===== config.mk =====
export PLATFORM = asap7
export DESIGN_NAME = demux1to2_stream
export DESIGN_NICKNAME = d
export VERILOG_FILES = /design/src/rtl/demux1to2_stream.sv
export SDC_FILE = /design/constraint.sdc
export NUM_CORES = 1
export LEC_CHECK = 0
export BUFFER_PORTS_ARGS = -buffer_cell BUFx2_ASAP7_75t_R
export CORE_ASPECT_RATIO = 1.4
export CORE_MARGIN = 1
export CORE_UTILIZATION = 49
export CORNER = TC
export CTS_BUF_LIST = BUFx4_ASAP7_75t_R BUFx8_ASAP7_75t_R
export DETAILED_ROUTE_END_ITERATION = 16
export GPL_TIMING_DRIVEN = 0
export MAX_ROUTING_LAYER = M5
export PLACE_DENSITY_LB_ADDON = 0.1
export SYNTH_ARGS = -nofsm -noshare
export SYNTH_HDL_FRONTEND = slang
export SYNTH_SLANG_ARGS = --single-unit

===== constraint.sdc =====
# times in ps, capacitances in fF
create_clock -name i_clk -period 199 [get_ports i_clk]
set_input_delay 39.8 -clock i_clk [delete_from_list [all_inputs] [get_ports i_clk]]
set_output_delay 39.8 -clock i_clk [all_outputs]
set_load 10 [all_outputs]

===== src/rtl/demux1to2_stream.sv =====
// rtl/demux1to2_stream.sv - one-to-two stream demux with fixed or alternating routing
// Each output channel is a one-entry register; delivered beats are counted per channel.
module demux1to2_stream #(
    parameter int WIDTH = 8
) (
    input  logic             i_clk,
    input  logic             i_rst,
    input  logic [WIDTH-1:0] i_in_data,
    input  logic             i_in_valid,
    output logic             o_in_ready,
    input  logic             i_sel,
    input  logic             i_alt_en,
    output logic [WIDTH-1:0] o_a_data,
    output logic             o_a_valid,
    input  logic             i_a_ready,
    output logic [WIDTH-1:0] o_b_data,
    output logic             o_b_valid,
    input  logic             i_b_ready,
    output logic [7:0]       o_a_count,
    output logic [7:0]       o_b_count
);

    logic [WIDTH-1:0] r_a_data;
    logic [WIDTH-1:0] r_b_data;
    logic             r_a_valid;
    logic             r_b_valid;
    logic [7:0]       r_a_count;
    logic [7:0]       r_b_count;
    logic             r_toggle;

    logic w_target;
    logic w_a_free;
    logic w_b_free;
    logic w_accept;
    logic w_load_a;
    logic w_load_b;

    // Target: 0 selects channel A, 1 selects channel B.
    assign w_target   = i_alt_en ? r_toggle : i_sel;
    assign w_a_free   = ~r_a_valid | i_a_ready;
    assign w_b_free   = ~r_b_valid | i_b_ready;
    assign o_in_ready = ~i_rst & (w_target ? w_b_free : w_a_free);
    assign w_accept   = i_in_valid & o_in_ready;
    assign w_load_a   = w_accept & ~w_target;
    assign w_load_b   = w_accept & w_target;

    always_ff @(posedge i_clk) begin
        if (i_rst) begin
            r_a_data  <= '0;
            r_b_data  <= '0;
            r_a_valid <= 1'b0;
            r_b_valid <= 1'b0;
            r_a_count <= 8'd0;
            r_b_count <= 8'd0;
            r_toggle  <= 1'b0;
        end else begin
            if (w_load_a) begin
                r_a_data  <= i_in_data;
                r_a_valid <= 1'b1;
            end else if (i_a_ready) begin
                r_a_valid <= 1'b0;
            end

            if (w_load_b) begin
                r_b_data  <= i_in_data;
                r_b_valid <= 1'b1;
            end else if (i_b_ready) begin
                r_b_valid <= 1'b0;
            end

            if (r_a_valid && i_a_ready) begin
                r_a_count <= r_a_count + 8'd1;
            end
            if (r_b_valid && i_b_ready) begin
                r_b_count <= r_b_count + 8'd1;
            end

            // Held at A whenever alternation is off so it always restarts on A.
            if (!i_alt_en) begin
                r_toggle <= 1'b0;
            end else if (w_accept) begin
                r_toggle <= ~r_toggle;
            end
        end
    end

    assign o_a_data  = r_a_data;
    assign o_b_data  = r_b_data;
    assign o_a_valid = r_a_valid;
    assign o_b_valid = r_b_valid;
    assign o_a_count = r_a_count;
    assign o_b_count = r_b_count;

endmodule


===== asap7_excerpts/config.mk =====
# From asap7/config.mk (excerpt)
# A value set with ?= is a default, which the design's own settings replace.
export DONT_USE_CELLS          = *x1p*_ASAP7* *xp*_ASAP7*
export DONT_USE_CELLS          += SDF* ICG*
export PLACE_DENSITY ?= 0.60
export MIN_ROUTING_LAYER       ?= M2
export MIN_CLK_ROUTING_LAYER   ?= M4
export MAX_ROUTING_LAYER       ?= M7

===== asap7_excerpts/tech.lef =====
# From asap7/lef/asap7_tech_1x_201209.lef (excerpt)
LAYER M1
  TYPE ROUTING ;
  DIRECTION VERTICAL ;
  PITCH 0.036 ;
  WIDTH 0.018 ;
END M1
LAYER M2
  TYPE ROUTING ;
  DIRECTION HORIZONTAL ;
  WIDTH 0.018 ;
  PITCH 0.045 0.036 ;
END M2
LAYER M3
  TYPE ROUTING ;
  DIRECTION VERTICAL ;
  PITCH 0.036 ;
  WIDTH 0.018 ;
END M3
LAYER M4
  TYPE ROUTING ;
  DIRECTION HORIZONTAL ;
  PITCH 0.048 ;
  WIDTH 0.024 ;
END M4
LAYER M5
  TYPE ROUTING ;
  DIRECTION VERTICAL ;
  PITCH 0.048 ;
  WIDTH 0.024 ;
END M5
LAYER M6
  TYPE ROUTING ;
  DIRECTION HORIZONTAL ;
  PITCH 0.064 ;
  WIDTH 0.032 ;
END M6
LAYER M7
  TYPE ROUTING ;
  DIRECTION VERTICAL ;
  PITCH 0.064 ;
  WIDTH 0.032 ;
  TYPE ROUTING ;
  DIRECTION VERTICAL ;
END M7
# From asap7/lef/asap7sc7p5t_28_R_1x_220121a.lef (excerpt)
SITE asap7sc7p5t
  CLASS CORE ;
  SIZE 0.054 BY 0.270 ;
END asap7sc7p5t

===== asap7_excerpts/setRC.tcl =====
# From asap7/setRC.tcl (excerpt)
# kohm/um and fF/um, for estimates until the routed wires are extracted.
set_layer_rc -layer M2 -resistance 4.62311E-02 -capacitance 1.84542E-01
set_layer_rc -layer M3 -resistance 3.63251E-02 -capacitance 1.53955E-01
set_layer_rc -layer M4 -resistance 2.03083E-02 -capacitance 1.89434E-01
set_layer_rc -layer M5 -resistance 1.93005E-02 -capacitance 1.71593E-01
set_layer_rc -layer M6 -resistance 1.18619E-02 -capacitance 1.76146E-01
set_layer_rc -layer M7 -resistance 1.25311E-02 -capacitance 1.47030E-01
set_wire_rc -signal -resistance 3.23151E-02 -capacitance 1.73323E-01
set_wire_rc -clock -resistance 5.13971E-02 -capacitance 1.44549E-01

===== asap7_excerpts/cells.lib =====
/* Parts of the Liberty data used for synthesis and timing (excerpt, values as in the source). It
   holds, for a selection of cell families, the type with the most total area after synthesis of the
   first run. It also covers part of the worst setup path after layout of the first run. Delay
   tables are given for some arcs of that path. Of an arc's conditions, only those that set its
   delay on the path are kept. Further tables are examples, with their first few index points only.
   All files have the units and conditions of the first. Everything else is left out. */
/* asap7/lib/NLDM/asap7sc7p5t_AO_RVT_TT_nldm_211120.lib.gz */
library (asap7sc7p5t_AO_RVT_TT_nldm_211120) {
  delay_model : table_lookup;
  capacitive_load_unit (1,ff);
  leakage_power_unit : "1pW";
  time_unit : "1ps";
  voltage_unit : "1V";
  input_threshold_pct_fall : 50;
  input_threshold_pct_rise : 50;
  nom_temperature : 25;
  nom_voltage : 0.7;
  output_threshold_pct_fall : 50;
  output_threshold_pct_rise : 50;
  slew_lower_threshold_pct_fall : 10;
  slew_lower_threshold_pct_rise : 10;
  slew_upper_threshold_pct_fall : 90;
  slew_upper_threshold_pct_rise : 90;
  operating_conditions (PVT_0P7V_25C) {
    process : 1;
    temperature : 25;
    voltage : 0.7;
  }
  cell (AOI211x1_ASAP7_75t_R) {
    area : 0.17496;
    leakage_power () {
      value : 89.8689;
    }
    pin (Y) {
      direction : output;
      function : "(!A1 * !B * !C) + (!A2 * !B * !C)";
      max_capacitance : 46.08;
    }
    pin (A1) {
      direction : input;
      capacitance : 0.821352;
      rise_capacitance : 0.813361;
      fall_capacitance : 0.821352;
    }
    pin (A2) {
      direction : input;
      capacitance : 0.905058;
      rise_capacitance : 0.889274;
      fall_capacitance : 0.905058;
    }
    pin (B) {
      direction : input;
      capacitance : 0.880672;
      rise_capacitance : 0.866963;
      fall_capacitance : 0.880672;
    }
    pin (C) {
      direction : input;
      capacitance : 0.96419;
      rise_capacitance : 0.96419;
      fall_capacitance : 0.96351;
    }
  }
}
/* asap7/lib/NLDM/asap7sc7p5t_INVBUF_RVT_TT_nldm_220122.lib.gz */
library (asap7sc7p5t_INVBUF_RVT_TT_nldm_211120) {
  lu_table_template (delay_template_7x7_x1) {
    variable_1 : input_net_transition;
    variable_2 : total_output_net_capacitance;
  }
  cell (BUFx6f_ASAP7_75t_R) {
    area : 0.1458;
    pin (Y) {
      direction : output;
      function : "A";
      max_capacitance : 184.32;
      timing () {
        related_pin : "A";
        timing_sense : positive_unate;
        timing_type : combinational;
        cell_fall (delay_template_7x7_x1) {
          index_1 ("5, 10, 20, 40, 80, 160, 320");
          index_2 ("2.88, 5.76, 11.52, 23.04, 46.08, 92.16, 184.32");
          values ( \
            "15.8558, 18.1043, 21.8641, 28.5753, 41.4033, 66.7055, 117.228", \
            "17.6858, 19.9362, 23.7036, 30.4251, 43.2495, 68.5685, 119.083", \
            "21.2604, 23.4789, 27.2467, 33.9522, 46.7578, 72.028, 122.543", \
            "27.2737, 29.6023, 33.501, 40.2615, 53.0502, 78.4474, 128.971", \
            "35.5785, 38.1133, 42.1747, 49.1103, 61.9839, 87.2891, 137.748", \
            "46.8189, 49.6562, 54.0969, 61.3466, 74.2953, 99.6163, 150.213", \
            "62.2754, 65.5446, 70.569, 78.3292, 91.6669, 116.761, 167" \
          );
        }
      }
    }
    pin (A) {
      direction : input;
      capacitance : 1.20287;
      rise_capacitance : 1.20169;
      fall_capacitance : 1.20287;
    }
  }
  cell (INVx1_ASAP7_75t_R) {
    area : 0.04374;
    leakage_power () {
      value : 51.1588;
    }
    pin (Y) {
      direction : output;
      function : "!A";
      max_capacitance : 46.08;
    }
    pin (A) {
      direction : input;
      capacitance : 0.619928;
      rise_capacitance : 0.619928;
      fall_capacitance : 0.619647;
    }
  }
}
/* asap7/lib/NLDM/asap7sc7p5t_OA_RVT_TT_nldm_211120.lib.gz */
library (asap7sc7p5t_OA_RVT_TT_nldm_211120) {
  lu_table_template (delay_template_7x7_x1) {
    variable_1 : input_net_transition;
    variable_2 : total_output_net_capacitance;
  }
  power_lut_template (power_template_7x7_x1) {
    variable_1 : input_transition_time;
    variable_2 : total_output_net_capacitance;
  }
  cell (OA211x2_ASAP7_75t_R) {
    area : 0.11664;
    leakage_power () {
      value : 158.446;
    }
    pin (Y) {
      direction : output;
      function : "(A1 * B * C) + (A2 * B * C)";
      max_capacitance : 92.16;
      timing () {
        related_pin : "C";
        timing_sense : positive_unate;
        timing_type : combinational;
        when : "(A1 * A2 * B)";
        cell_fall (delay_template_7x7_x1) {
          index_1 ("5, 10, 20, 40, 80, 160, 320");
          index_2 ("1.44, 2.88, 5.76, 11.52, 23.04, 46.08, 92.16");
          values ( \
            "37.0058, 41.0607, 47.5157, 58.1901, 77.7215, 115.512, 190.652", \
            "38.6479, 42.7264, 49.1665, 59.8445, 79.4002, 117.215, 192.336", \
            "42.104, 46.1781, 52.5883, 63.3702, 82.926, 120.724, 195.861", \
            "49.774, 53.8421, 60.2916, 71.0875, 90.6308, 128.458, 203.58", \
            "64.0913, 68.2256, 74.6866, 85.4773, 104.973, 142.811, 217.838", \
            "86.499, 91.0953, 98.195, 109.334, 129.061, 166.855, 241.953", \
            "118.42, 123.889, 131.769, 143.737, 163.894, 201.632, 276.585" \
          );
        }
      }
      internal_power () {
        related_pin : "C";
        when : "(!A1 * A2 * B)";
        rise_power (power_template_7x7_x1) {
          index_1 ("5, 10, 20");
          index_2 ("1.44, 2.88");
          values ( \
            "0.182451, 0.188444", \
            "0.18054, 0.186668", \
            "0.179179, 0.184837" \
          );
        }
      }
    }
    pin (A1) {
      direction : input;
      capacitance : 0.488092;
      rise_capacitance : 0.483123;
      fall_capacitance : 0.488092;
    }
    pin (A2) {
      direction : input;
      capacitance : 0.516908;
      rise_capacitance : 0.516651;
      fall_capacitance : 0.516908;
    }
    pin (B) {
      direction : input;
      capacitance : 0.393812;
      rise_capacitance : 0.393812;
      fall_capacitance : 0.387549;
    }
    pin (C) {
      direction : input;
      capacitance : 0.404454;
      rise_capacitance : 0.404454;
      fall_capacitance : 0.395856;
    }
  }
}
/* asap7/lib/NLDM/asap7sc7p5t_SEQ_RVT_TT_nldm_220123.lib */
library (asap7sc7p5t_SEQ_RVT_TT_nldm_220123) {
  power_lut_template (passive_power_template_7x1) {
    variable_1 : input_transition_time;
  }
  cell (DFFHQNx1_ASAP7_75t_R) {
    area : 0.2916;
    leakage_power () {
      value : 229.737;
    }
    pin (QN) {
      direction : output;
      function : "IQN";
      max_capacitance : 46.08;
    }
    pin (CLK) {
      direction : input;
      capacitance : 0.474736;
      rise_capacitance : 0.474467;
      fall_capacitance : 0.474736;
      internal_power () {
        when : "(!D * !QN)";
        fall_power (passive_power_template_7x1) {
          index_1 ("5, 10, 20");
          values ( \
            "0.573837, 0.570405, 0.564506" \
          );
        }
      }
    }
    pin (D) {
      direction : input;
      capacitance : 0.558822;
      rise_capacitance : 0.558822;
      fall_capacitance : 0.555706;
    }
    ff (IQN,IQNN) {
      clocked_on : "CLK";
      next_state : "!D";
    }
  }
}
/* asap7/lib/NLDM/asap7sc7p5t_SIMPLE_RVT_TT_nldm_211120.lib.gz */
library (asap7sc7p5t_SIMPLE_RVT_TT_nldm_211120) {
  cell (OR4x1_ASAP7_75t_R) {
    area : 0.10206;
    leakage_power () {
      value : 88.8269;
    }
    pin (Y) {
      direction : output;
      function : "(A) + (B) + (C) + (D)";
      max_capacitance : 46.08;
    }
    pin (A) {
      direction : input;
      capacitance : 0.596175;
      rise_capacitance : 0.596175;
      fall_capacitance : 0.592498;
    }
    pin (B) {
      direction : input;
      capacitance : 0.551855;
      rise_capacitance : 0.541074;
      fall_capacitance : 0.551855;
    }
    pin (C) {
      direction : input;
      capacitance : 0.547777;
      rise_capacitance : 0.537029;
      fall_capacitance : 0.547777;
    }
    pin (D) {
      direction : input;
      capacitance : 0.567232;
      rise_capacitance : 0.554792;
      fall_capacitance : 0.567232;
    }
  }
}

; Cells and area after synthesis of the first run, for the excerpt's cell types
[synth_cell_usage]
columns = lib_cell, n, area_um2
row1 = DFFHQNx1, 35, 10.206
row2 = OA211x2, 18, 2.100
row3 = INVx1, 47, 2.056
row4 = OR4x1, 14, 1.429
row5 = AOI211x1, 8, 1.400
row6 = BUFx6f, 1, 0.146
row7 = other types (22), 68, 6.721
row8 = all cells, 191, 24.057

; Cell delays on the worst setup path of the routed design of the first run
; Extracted parasitics: loads include the wires, and delays are computed at the effective capacitance, not at the whole load.
[layout_launch]
path_kind = register to output
launch_clk_at_ps = 54.3
[layout_path_arcs]
columns = lib_cell, arc, edge_in_out, wire_delay_in_ps, input_slew_ps, load_fF, arc_delay_ps, t_out_ps
row1 = DFFHQNx1, CLK -> QN, rise -> rise, 0.0, 21.3, 1.47, 57.2, 111.6
row2 = INVx1, A -> Y, rise -> fall, 0.1, 24.9, 1.50, 14.7, 126.3
row3 = AND2x2, B -> Y, fall -> fall, 0.1, 16.2, 2.42, 25.0, 151.4
row4 = BUFx6f, A -> Y, fall -> fall, 0.3, 13.5, 1.78, 18.0, 169.7
row5 = OR4x1, A -> Y, fall -> fall, 0.2, 6.7, 0.46, 30.5, 200.5
row6 = OA211x2, C -> Y, fall -> fall, 0.0, 12.0, 1.41, 39.2, 239.8
row7 = BUFx6f, A -> Y, fall -> fall, 0.1, 15.2, 10.21, 24.2, 264.1
[layout_path_end]
t_arrival_ps = 265.0
t_required_ps = 159.2
slack_ps = -105.8

==> qor.json, run 1 <==
{
  "synthesis": {
    "synth_cells": 191,
    "synth_top_cell_by_area": "DFFHQNx1_ASAP7_75t_R",
    "synth.cell_area_um2": 24.06,
    "synth.ff_latch_count": 35,
    "post_synth.cell_area_avg_um2": 0.1260,
    "mappedNetlistNets": 206,
    "yosysSeqAreaShare": 0.4242,
    "synth_top_area_share": 0.4242,
    "synth_top_cells_by_area": "DFFHQNx1_ASAP7_75t_R (42%), OA211x2_ASAP7_75t_R (8.7%), INVx1_ASAP7_75t_R (8.5%)",
    "ys_types": 28,
    "synth-warning-count": 1
  },
  "clock_network": {
    "cts_max_level": 2,
    "clock-sinks": 35,
    "worst_skew_pair.late_latency_ps": 54,
    "cts_max_path_buffers": 2,
    "worst_setup_hold_path_clk_slew_ps": 21,
    "cts_tree": "built",
    "postCtsHoldBufs": 0,
    "clk_root_buffer_cell": "BUFx4_ASAP7_75t_R",
    "cts_inserted_buffers": 5
  },
  "worst_setup_path": {
    "timing.rr.end": "o_a_data[2]",
    "r2r_setup_slack_ps": -38,
    "critical_path.cell_chain": "INVx1 > AND2x2 > BUFx6f > OR4x1 > OA211x2 > BUFx6f",
    "worst_ep_required_time_ps": 159,
    "reg2reg_from": "o_a_valid",
    "ff2ff_path_depth": 6,
    "timing.critical_path.max_delay_family": "flip-flops",
    "crit_path_start_kind": "register",
    "critPathMaxFanout": 2,
    "worstSetupEndpointType": "output port",
    "path_class": "reg2out",
    "max_stage_delay_ps": 57,
    "cell_repeated_most_along_the_worst_path": "BUFx6f_ASAP7_75t_R",
    "cp.buffers_inverters": 3,
    "critical_path_arrival_ps": 265,
    "crit_slowest_cell": "DFFHQNx1_ASAP7_75t_R"
  },
  "run_status": {
    "status": "complete, but fails checks",
    "failed_checks": "setup timing"
  },
  "global_route": {
    "grt_start_max_net_pins": 12,
    "grt_util_all_layers": 0.1055,
    "first_global_vias": 1932,
    "gr-total-overflow": 0,
    "first_pass_grt_wire_length_um": 843
  },
  "floorplanning": {
    "die_y_um": 10.29,
    "row_count": 30,
    "dieArea_um2": 81.50,
    "num_io_pins": 50,
    "die_w_um": 7.921,
    "core_um2": 47.68,
    "starting_density_of_the_core": 0.5046
  },
  "cells_and_area": {
    "insertedDiodeCount": 0,
    "fin_util": 0.7817,
    "share_of_cells_above_drive_strength_1": 0.5498,
    "fillCellCount": 237,
    "total_nets_final": 305,
    "finish.instance_area_um2": 37.27,
    "p_r_area_growth_vs_syn_pct": 54.91
  },
  "hold_path": {
    "hold_path_startpoint": "i_alt_en",
    "hold_path.class": "in2reg",
    "hold-path-endpoint": "r_toggle",
    "holdPathStages": 2
  },
  "placement": {
    "post-dp-hpwl_um": 365.7,
    "finalWeightedCongestion": 0.5414,
    "io_buffers": 48,
    "dpl_cell_area_um2": 29.68
  },
  "detailed_routing": {
    "post-route-drc-count": 0,
    "detail_route.iter0.violations": 24,
    "vias": 2037,
    "vias_per_cell": 5.803,
    "detail-route-antenna-nets": 0,
    "routed_wl_um": 547,
    "detail_route.wl_per_cell_um": 1.558,
    "firstDrtPassIters": 2
  },
  "timing": {
    "finalWorstSetupSlack_ps": -105.8,
    "setup_viol": 39,
    "max_freq_mhz": 3281,
    "fin_crit_sh": 1.532,
    "finalHoldViolations": 0,
    "worst_clock_skew_ps": 3.144,
    "slew_headroom": 0.8213,
    "final_max_slew_viol_count": 0,
    "worst-slew-pin-transition_ps": 57.20,
    "totalNegativeSetupSlack_ps": -634.1,
    "setup_repair_after_global_routing_missed_its_margin": "true",
    "finalWorstPathRequiredPeriod_ps": 304.8
  },
  "power_and_ir_drop": {
    "leakage_uw": 0.04486,
    "power.density_nw_per_um2": 12480,
    "power.ir.vdd_worst_uv": 6744
  },
  "flow_run": {
    "drv.max_cap_violation_count": 0
  }
}
-- Yosys cell counts (all sizes together) --
cell type  instances
OR4               14
XNOR2              4
AOI211             8
BUF               10
DFFHQN            35
AOI21              2
OR2                3
INV               48
OR5                2
OR3                5
NOR2               4
AND4               4
AND5               1
OAI21              2
AND2               6
NOR3               2
NAND2              6
OA21               2
OA211             18
AND3               8
AO21               7
-- layout make-up --
class | count | area [um2] | area share
sequential | 35 | 10.21 | 0.2739
inverter | 48 | 2.377 | 0.06377
timing repair buffer | 90 | 9.433 | 0.2531
tap | 60 | 1.750 | 0.04695
multi-input combinational | 100 | 11.49 | 0.3083
clock buffer | 8 | 0.9623 | 0.02582
buffer | 10 | 1.050 | 0.02817
-- report_power, final --
group	leakage, uW	switching, uW	internal, uW	total [uW]
Combinational	0.0359	53.6	38.5	92.2
Sequential	0.00773	2.69	216	219
Clock	0.00119	66.7	87.6	154
Total	0.0449	123	342	465
-- worst max path at each step --
stage	startpoint	cells after the start	slack (ps)	to
after detailed placement	i_alt_en	7	-65	o_in_ready
after CTS	r_toggle	6	-107	o_in_ready
after floorplan	r_toggle	5	-43	o_in_ready
after global placement	r_toggle	6	-65	o_in_ready
after global routing	r_toggle	6	-112	o_in_ready
final	r_toggle	6	-106	o_in_ready
-- cells by family (layout without fill, tap and decap cells) --
| kind of cell | Yosys count | count (layout) | synth area share |
|---|---|---|---|
| AOI/OAI and AO/OA | 39 | 40 | 0.1988 |
| xor gates and xnor gates | 4 | 4 | 0.02667 |
| and+or+nand+nor | 55 | 56 | 0.2248 |
| buffers and inverters | 58 | 156 | 0.1255 |
| DFF | 35 | 35 | 0.4242 |
-- registers in the layout (all words and copies together), names as in the netlist --
name,cells
o_b_data,8
o_a_valid,1
o_a_data,8
o_b_valid,1
o_b_count,8
r_toggle,1
o_a_count,8
-- routing by layer --
metal / routed length [um] / vias up / global-route usage
M1: - / 839 / -
M2: 194 / 1077 / 0.1678
M3: 291 / 88 / 0.1673
M4: 39 / 33 / 0.02810
M5: 21 / 0 / 0.03079
M6: 0 / 0 / -
M7: 0 / - / -
-- timing repair --
action / in CTS / in global routing
gates resized for setup: 72 / 22
pin swaps: 33 / 13
endpoints found under the setup margin: 55 / 63
endpoints found under the hold margin: 0 / 0
setup buffers: 28 / 19
gates cloned: 3 / 0
-- layout by cell type (no fill, tap or decap) --
| cell type | synthesis | routed |
|---|---|---|
| AOI211x1_ASAP7_75t_R | 8 | 8 |
| DFFHQNx1_ASAP7_75t_R | 35 | 35 |
| INVx3_ASAP7_75t_R | 1 | 2 |
| OA211x2_ASAP7_75t_R | 18 | 18 |
| BUFx4f_ASAP7_75t_R | 1 | 2 |
| OR2x6_ASAP7_75t_R | 0 | 1 |
| INVx2_ASAP7_75t_R | 0 | 11 |
| BUFx3_ASAP7_75t_R | 3 | 50 |
| BUFx2_ASAP7_75t_R | 5 | 17 |
| INVx5_ASAP7_75t_R | 0 | 1 |
| AND5x1_ASAP7_75t_R | 1 | 1 |
| OR5x1_ASAP7_75t_R | 2 | 2 |
| AND4x1_ASAP7_75t_R | 3 | 3 |
| AND4x2_ASAP7_75t_R | 1 | 1 |
| NOR3x2_ASAP7_75t_R | 0 | 2 |
| NOR3x1_ASAP7_75t_R | 2 | 1 |
| XNOR2x2_ASAP7_75t_R | 4 | 4 |
| BUFx4_ASAP7_75t_R | 0 | 6 |
| OR2x2_ASAP7_75t_R | 2 | 2 |
| AO21x1_ASAP7_75t_R | 7 | 7 |
| BUFx12f_ASAP7_75t_R | 0 | 1 |
| NOR2x1_ASAP7_75t_R | 4 | 3 |
| AOI21x1_ASAP7_75t_R | 2 | 2 |
| AND3x1_ASAP7_75t_R | 8 | 8 |
| NAND2x1_ASAP7_75t_R | 5 | 5 |
| OAI21x1_ASAP7_75t_R | 2 | 3 |
| INVx1_ASAP7_75t_R | 47 | 34 |
| OR3x1_ASAP7_75t_R | 5 | 5 |
| AND2x2_ASAP7_75t_R | 6 | 6 |
| BUFx6f_ASAP7_75t_R | 1 | 30 |
| OR4x1_ASAP7_75t_R | 14 | 14 |
| OA21x2_ASAP7_75t_R | 2 | 2 |
| NAND2x2_ASAP7_75t_R | 1 | 1 |
| NOR2x2_ASAP7_75t_R | 0 | 1 |
| BUFx8_ASAP7_75t_R | 0 | 2 |
-- per-stage QoR --
| step | power, uW | instances | hold WS [ps] | worst slack (ps) |
|---|---|---|---|---|
| after global placement | 299.0 | 299 | 58.26 | -64.96 |
| after detailed placement | 299.0 | 299 | 57.99 | -64.89 |
| after floorplan | 281.9 | 191 | 41.85 | -42.52 |
| after CTS | 456.8 | 332 | 3.897 | -107.5 |
| final | 465.0 | 351 | 5.015 | -105.8 |
| after global routing | 475.1 | 351 | 3.486 | -112.2 |
No activity file was read; power rests on OpenSTA's default activity.
==> run 2, diff against run 1 <==
--- a/config.mk
+++ b/config.mk
@@ -6,7 +6,6 @@
 export NUM_CORES = 1
 export LEC_CHECK = 0
 export BUFFER_PORTS_ARGS = -buffer_cell BUFx2_ASAP7_75t_R
-export CORE_ASPECT_RATIO = 1.4
 export CORE_MARGIN = 1
 export CORE_UTILIZATION = 49
 export CORNER = TC
@@ -14,7 +13,7 @@
 export DETAILED_ROUTE_END_ITERATION = 16
 export GPL_TIMING_DRIVEN = 0
 export MAX_ROUTING_LAYER = M5
-export PLACE_DENSITY_LB_ADDON = 0.1
+export PLACE_DENSITY = 0.78
 export SYNTH_ARGS = -nofsm -noshare
 export SYNTH_HDL_FRONTEND = slang
 export SYNTH_SLANG_ARGS = --single-unit
==> qor.json, run 2 (synthesis gave the netlist of run 1 again) <==
{
  "run_status": {
    "status": "complete, but fails checks",
    "failed_checks": "setup timing"
  },
  "detailed_routing": {
    "firstDrtPassIters": 3,
    "routed_wl_um": 558,
    "vias": 2072,
    "detail-route-antenna-nets": 0,
    "vias_per_cell": 6.130,
    "detail_route.iter0.violations": 22,
    "detail_route.wl_per_cell_um": 1.651,
    "post-route-drc-count": 0
  },
  "floorplanning": {
    "die_w_um": 9.006,
    "dieArea_um2": 81.11,
    "die_y_um": 9.006,
    "num_io_pins": 50,
    "row_count": 25,
    "core_um2": 47.02,
    "starting_density_of_the_core": 0.5116
  },
  "worst_setup_path": {
    "path_class": "reg2out",
    "worst_ep_required_time_ps": 159,
    "reg2reg_from": "o_a_valid",
    "critPathMaxFanout": 2,
    "worstSetupEndpointType": "output port",
    "timing.rr.end": "o_a_data[3]",
    "crit_slowest_cell": "DFFHQNx1_ASAP7_75t_R",
    "critical_path_arrival_ps": 264,
    "crit_path_start_kind": "register",
    "ff2ff_path_depth": 6,
    "cell_repeated_most_along_the_worst_path": "BUFx6f_ASAP7_75t_R",
    "max_stage_delay_ps": 57,
    "r2r_setup_slack_ps": -35,
    "critical_path.cell_chain": "INVx1 > AND2x2 > BUFx6f > OR4x1 > OA211x2 > BUFx6f"
  },
  "placement": {
    "io_buffers": 48,
    "dpl_cell_area_um2": 29.39,
    "placement.setup.worst_slack_ps": -65.22,
    "finalWeightedCongestion": 0.5535,
    "post-dp-hpwl_um": 339.7
  },
  "cells_and_area": {
    "share_of_cells_above_drive_strength_1": 0.5451,
    "final_cell_mix": "BUFx3_ASAP7_75t_R (53), DFFHQNx1_ASAP7_75t_R (35), INVx1_ASAP7_75t_R (33), BUFx6f_ASAP7_75t_R (25), OA211x2_ASAP7_75t_R (18)",
    "total_nets_final": 302,
    "p_r_area_growth_vs_syn_pct": 50.67,
    "final_common_cell": "BUFx3_ASAP7_75t_R",
    "finish.instance_area_um2": 36.25,
    "multiInputGateArea_um2": 11.36,
    "regArea_um2": 10.21,
    "insertedDiodeCount": 0,
    "fillCellCount": 227
  },
  "timing": {
    "setup_viol": 40,
    "finalWorstPathRequiredPeriod_ps": 304.0,
    "worst_clock_skew_ps": 3.430,
    "finalWorstSetupSlack_ps": -105.0,
    "worst-slew-pin-transition_ps": 56.24,
    "finalHoldViolations": 0,
    "slew_headroom": 0.8242,
    "setup_repair_after_global_routing_missed_its_margin": "true",
    "max_freq_mhz": 3290,
    "final_max_slew_viol_count": 0,
    "fin_crit_sh": 1.527
  },
  "global_route": {
    "grt_start_max_net_pins": 12,
    "gr-total-overflow": 0,
    "first_global_vias": 1861,
    "first_pass_grt_wire_length_um": 787,
    "grt_util_all_layers": 0.1011
  },
  "clock_network": {
    "cts_inserted_buffers": 5,
    "postCtsHoldBufs": 0,
    "clk_root_buffer_cell": "BUFx4_ASAP7_75t_R",
    "cts_max_path_buffers": 2,
    "cts_max_level": 2,
    "clock-sinks": 35,
    "cts_tree": "built",
    "worst_setup_hold_path_clk_slew_ps": 20,
    "worst_skew_pair.late_latency_ps": 55
  },
  "power_and_ir_drop": {
    "power.density_nw_per_um2": 12080,
    "leakage_uw": 0.04389,
    "power.ir.vdd_worst_uv": 4258
  },
  "flow_run": {
    "drv.max_cap_violation_count": 0
  },
  "hold_path": {
    "hold_path.class": "in2reg",
    "holdPathStages": 2,
    "hold_path_startpoint": "i_alt_en",
    "hold-path-endpoint": "r_toggle"
  }
}
-- run 2: metrics by stage --
stage	TNS, ps	hold WS [ps]	total power, uW	cells	util
2_1_floorplan	-482.8	41.85	281.9	191	-
3_3_place_gp	-658.9	58.25	298.4	289	0.6251
3_5_place_dp	-663.5	58.29	298.7	289	0.6251
4_1_cts	-540.8	4.672	431.3	322	0.7222
5_1_grt	-1022	3.593	448.7	338	0.7709
6_report	-787.2	5.473	437.8	338	0.7709
-- run 2: worst max-delay path by stage --
stage | start | endpoint | cells past startpoint
global placement | i_alt_en | o_in_ready | 7
finish | r_toggle | o_in_ready | 6
detailed placement | i_alt_en | o_in_ready | 7
CTS | r_toggle | o_in_ready | 6
floorplan | r_toggle | o_in_ready | 5
global route | r_toggle | o_in_ready | 6
-- run 2: worst max-delay path: cells and delay by family, from the launching register on --
kind | cells | cell delay, ps
AOI/OAI and AO/OA | 1 | 39
buffers and inverters | 3 | 56
and+or+nand+nor | 2 | 55
DFF | 1 | 57
-- run 2: area by class of cell --
type / count / share of cell area
Tap cell: 50 / 0.04023
Clock inverter: 1 / 0.001609
Sequential cell: 35 / 0.2816
Timing Repair Buffer: 87 / 0.2482
Buffer: 10 / 0.02896
Inverter: 48 / 0.06637
Clock buffer: 7 / 0.01971
Multi-Input combinational cell: 100 / 0.3134
-- run 2: power breakdown --
group	internal [uW]	switching, uW
Combinational	35.2	52.3
Sequential	216	2.72
Clock	64.3	67.4
Total	315	122
-- run 2: timing repair --
item / 4_1_cts / 5_1_grt
setup endpoints to repair: 55 / 61
gates cloned: 2 / 1
pin swaps: 27 / 14
setup buffers: 23 / 16
resized for setup: 68 / 25
-- run 2: routing by layer --
layer / vias to the layer above / global-route usage / routed length [um]
M7: - / - / 0
M6: 0 / - / 0
M5: 0 / 0.04526 / 37
M4: 41 / 0.02292 / 35
M3: 105 / 0.1561 / 277
M2: 1092 / 0.1558 / 207
M1: 834 / - / -
==> run 3, diff against run 2 <==
--- a/config.mk
+++ b/config.mk
@@ -7,13 +7,14 @@
 export LEC_CHECK = 0
 export BUFFER_PORTS_ARGS = -buffer_cell BUFx2_ASAP7_75t_R
 export CORE_MARGIN = 1
-export CORE_UTILIZATION = 49
+export CORE_UTILIZATION = 53
 export CORNER = TC
-export CTS_BUF_LIST = BUFx4_ASAP7_75t_R BUFx8_ASAP7_75t_R
+export CTS_BUF_LIST = BUFx16f_ASAP7_75t_R
 export DETAILED_ROUTE_END_ITERATION = 16
 export GPL_TIMING_DRIVEN = 0
 export MAX_ROUTING_LAYER = M5
-export PLACE_DENSITY = 0.78
+export PLACE_DENSITY = 0.8
+export RECOVER_POWER = 50
 export SYNTH_ARGS = -nofsm -noshare
 export SYNTH_HDL_FRONTEND = slang
 export SYNTH_SLANG_ARGS = --single-unit
==> constraint.sdc (replaced) <==
# times in ps, capacitances in fF
create_clock -name i_clk -period 280 [get_ports i_clk]
set_input_delay 56 -clock i_clk [delete_from_list [all_inputs] [get_ports i_clk]]
set_output_delay 56 -clock i_clk [all_outputs]
set_load 10 [all_outputs]
==> qor.json, run 3 (synthesis gave the netlist of run 1 again) <==
{
  "worst_setup_path": {
    "worstSetupEndpointType": "output port",
    "path_class": "reg2out",
    "timing.critical_path.max_delay_family": "simple AND/OR/NAND/NOR gates",
    "critical_path_arrival_ps": 249,
    "critical_path.cell_chain": "INVx1 > AND2x2 > BUFx6f > OR4x1 > OA211x2 > BUFx6f",
    "cp.buffers_inverters": 3,
    "critPathMaxFanout": 2,
    "crit_slowest_cell": "DFFHQNx1_ASAP7_75t_R",
    "max_stage_delay_ps": 55,
    "crit_path_start_kind": "register",
    "worst_ep_required_time_ps": 224,
    "cell_repeated_most_along_the_worst_path": "BUFx6f_ASAP7_75t_R"
  },
  "global_route": {
    "grt_util_all_layers": 0.09846,
    "first_pass_grt_wire_length_um": 740,
    "first_global_vias": 1746,
    "grt_start_max_net_pins": 12,
    "gr-total-overflow": 0
  },
  "floorplanning": {
    "dieArea_um2": 76.34,
    "row_count": 24,
    "core_um2": 43.39,
    "starting_density_of_the_core": 0.5544,
    "die_y_um": 8.737,
    "die_w_um": 8.737,
    "num_io_pins": 50
  },
  "cells_and_area": {
    "final_common_cell": "BUFx2_ASAP7_75t_R",
    "insertedDiodeCount": 0,
    "regArea_um2": 10.21,
    "total_nets_final": 274,
    "share_of_cells_above_drive_strength_1": 0.4346,
    "fillCellCount": 225,
    "final_cell_mix": "BUFx2_ASAP7_75t_R (52), INVx1_ASAP7_75t_R (48), DFFHQNx1_ASAP7_75t_R (35), OA211x2_ASAP7_75t_R (18), BUFx3_ASAP7_75t_R (16)",
    "multiInputGateArea_um2": 10.82,
    "final-instance-count-excl-fill": 308,
    "p_r_area_growth_vs_syn_pct": 33.88
  },
  "timing": {
    "finalWorstSetupSlack_ps": -25.30,
    "worst_clock_skew_ps": 2.405,
    "hold-worst-slack_ps": 40.11,
    "worst-slew-pin-transition_ps": 88.20,
    "setup_repair_after_global_routing_missed_its_margin": "true",
    "fin_crit_sh": 1.090,
    "slew_headroom": 0.7244,
    "finalWorstPathRequiredPeriod_ps": 305.3,
    "max_freq_mhz": 3275,
    "finalHoldViolations": 0,
    "final_max_slew_viol_count": 0,
    "setup_viol": 2
  },
  "power_and_ir_drop": {
    "power.switching_fraction": 0.2338,
    "total_switching_power_uw": 98.90,
    "power.density_nw_per_um2": 13130,
    "pwr-share-comb": 0.125,
    "int_pwr_uw": 324.1,
    "pwr-share-seq": 0.375,
    "power.ir.vdd_worst_uv": 4079,
    "leakage_uw": 0.03228,
    "clock_power_share": 0.500
  },
  "clock_network": {
    "clk_root_buffer_cell": "BUFx16f_ASAP7_75t_R",
    "cts_max_level": 2,
    "cts_max_path_buffers": 2,
    "worst_skew_pair.late_latency_ps": 39,
    "cts_inserted_buffers": 5,
    "clock-sinks": 35,
    "cts_tree": "built",
    "worst_setup_hold_path_clk_slew_ps": 10,
    "postCtsHoldBufs": 0
  },
  "detailed_routing": {
    "wirelength_m2_um": 197,
    "m3RoutedLength_um": 193,
    "firstDrtPassIters": 4,
    "detail_route.iter0.violations": 33,
    "dr_wl_m4_um": 34,
    "top_layer_used": "M5",
    "post-route-drc-count": 0,
    "detail_route.wl_per_cell_um": 1.494,
    "vias_per_cell": 5.860,
    "vias": 1805,
    "routed_wl_um": 460,
    "detail-route-antenna-nets": 0
  },
  "run_status": {
    "status": "complete, but fails checks",
    "failed_checks": "setup timing"
  },
  "placement": {
    "post-dp-hpwl_um": 339,
    "placed_cells_incl_taps": 287,
    "finalWeightedCongestion": 0.5516,
    "io_buffers": 48,
    "placement.setup.worst_slack_ps": -14.60
  },
  "hold_path": {
    "hold_path.class": "in2reg"
  },
  "flow_run": {
    "drv.max_cap_violation_count": 0
  }
}
## run 3: changes by cell type in the layout (fill, tap and decap cells not counted), sizes merged
cell / before / now
OAI21: 3 / 2
NOR3: 3 / 2
BUF: 104 / 77
INV: 49 / 50
## run 3: worst reg2reg max path, stage by stage (launching register included)
cell and delay, ps:
DFFHQNx1_ASAP7_75t_R 55, INVx1_ASAP7_75t_R 15, BUFx3_ASAP7_75t_R 19, BUFx3_ASAP7_75t_R 16, BUFx3_ASAP7_75t_R 16, BUFx3_ASAP7_75t_R 17, BUFx3_ASAP7_75t_R 16, BUFx3_ASAP7_75t_R 16
BUFx3_ASAP7_75t_R 16, BUFx3_ASAP7_75t_R 17, BUFx3_ASAP7_75t_R 17, BUFx3_ASAP7_75t_R 17, BUFx3_ASAP7_75t_R 17, NAND2x1_ASAP7_75t_R 10, AND4x1_ASAP7_75t_R 29
## run 3: power by group through the flow
stage                     clock network, uW  registers [uW]  logic (uW)
after global routing                    218             158        55.0
after detailed placement                  0             162        49.6
after CTS                               212             159        53.1
after global placement                    0             162        49.5
final                                   211             159        53.0
after floorplan                           0             161        37.9
## run 3: what timing repair did
item / CTS / global route
gates resized for setup: 4 / 0
endpoints found under the hold margin: 0 / 0
endpoints found under the setup margin: 1 / 2
pin swaps: 1 / 3
setup buffers: 13 / 0
## run 3: layer usage
metal,vias up,track usage
M5,0,0.04153
M1,775,-
M2,897,0.1741
M4,35,0.02466
M7,-,-
M6,0,-
M3,98,0.1331
## run 3: metrics by stage
stage / power [uW] / utilization / TNS [ps] / cell area [um2]
final: 423.0 / 0.7423 / -49.70 / 32.21
after detailed placement: 211.4 / 0.6673 / -14.60 / 28.96
after global routing: 431.2 / 0.7423 / -59.13 / 32.21
after CTS: 423.9 / 0.7426 / -43.57 / 32.22
after global placement: 211.2 / 0.6673 / -14.31 / 28.96
after floorplan: 199.4 / - / 0 / 24.06
## run 3: worst paths after layout
check,start,to,slack (ps),cells after the start
setup / recovery,r_toggle,o_in_ready,-25,6
hold / removal,i_alt_en,r_toggle,40,2
setup reg to reg,r_toggle,r_toggle,-24,14
hold reg to reg,o_a_count[5],o_a_count[5],58,1
## run 3: layout make-up
cell class	count	area share
buffer	10	0.02852
clock inverter	2	0.003169
tap	48	0.04346
multi-input combinational	98	0.3359
clock buffer	6	0.05976
inverter	48	0.06609
sequential	35	0.3169
timing repair buffer	61	0.1462
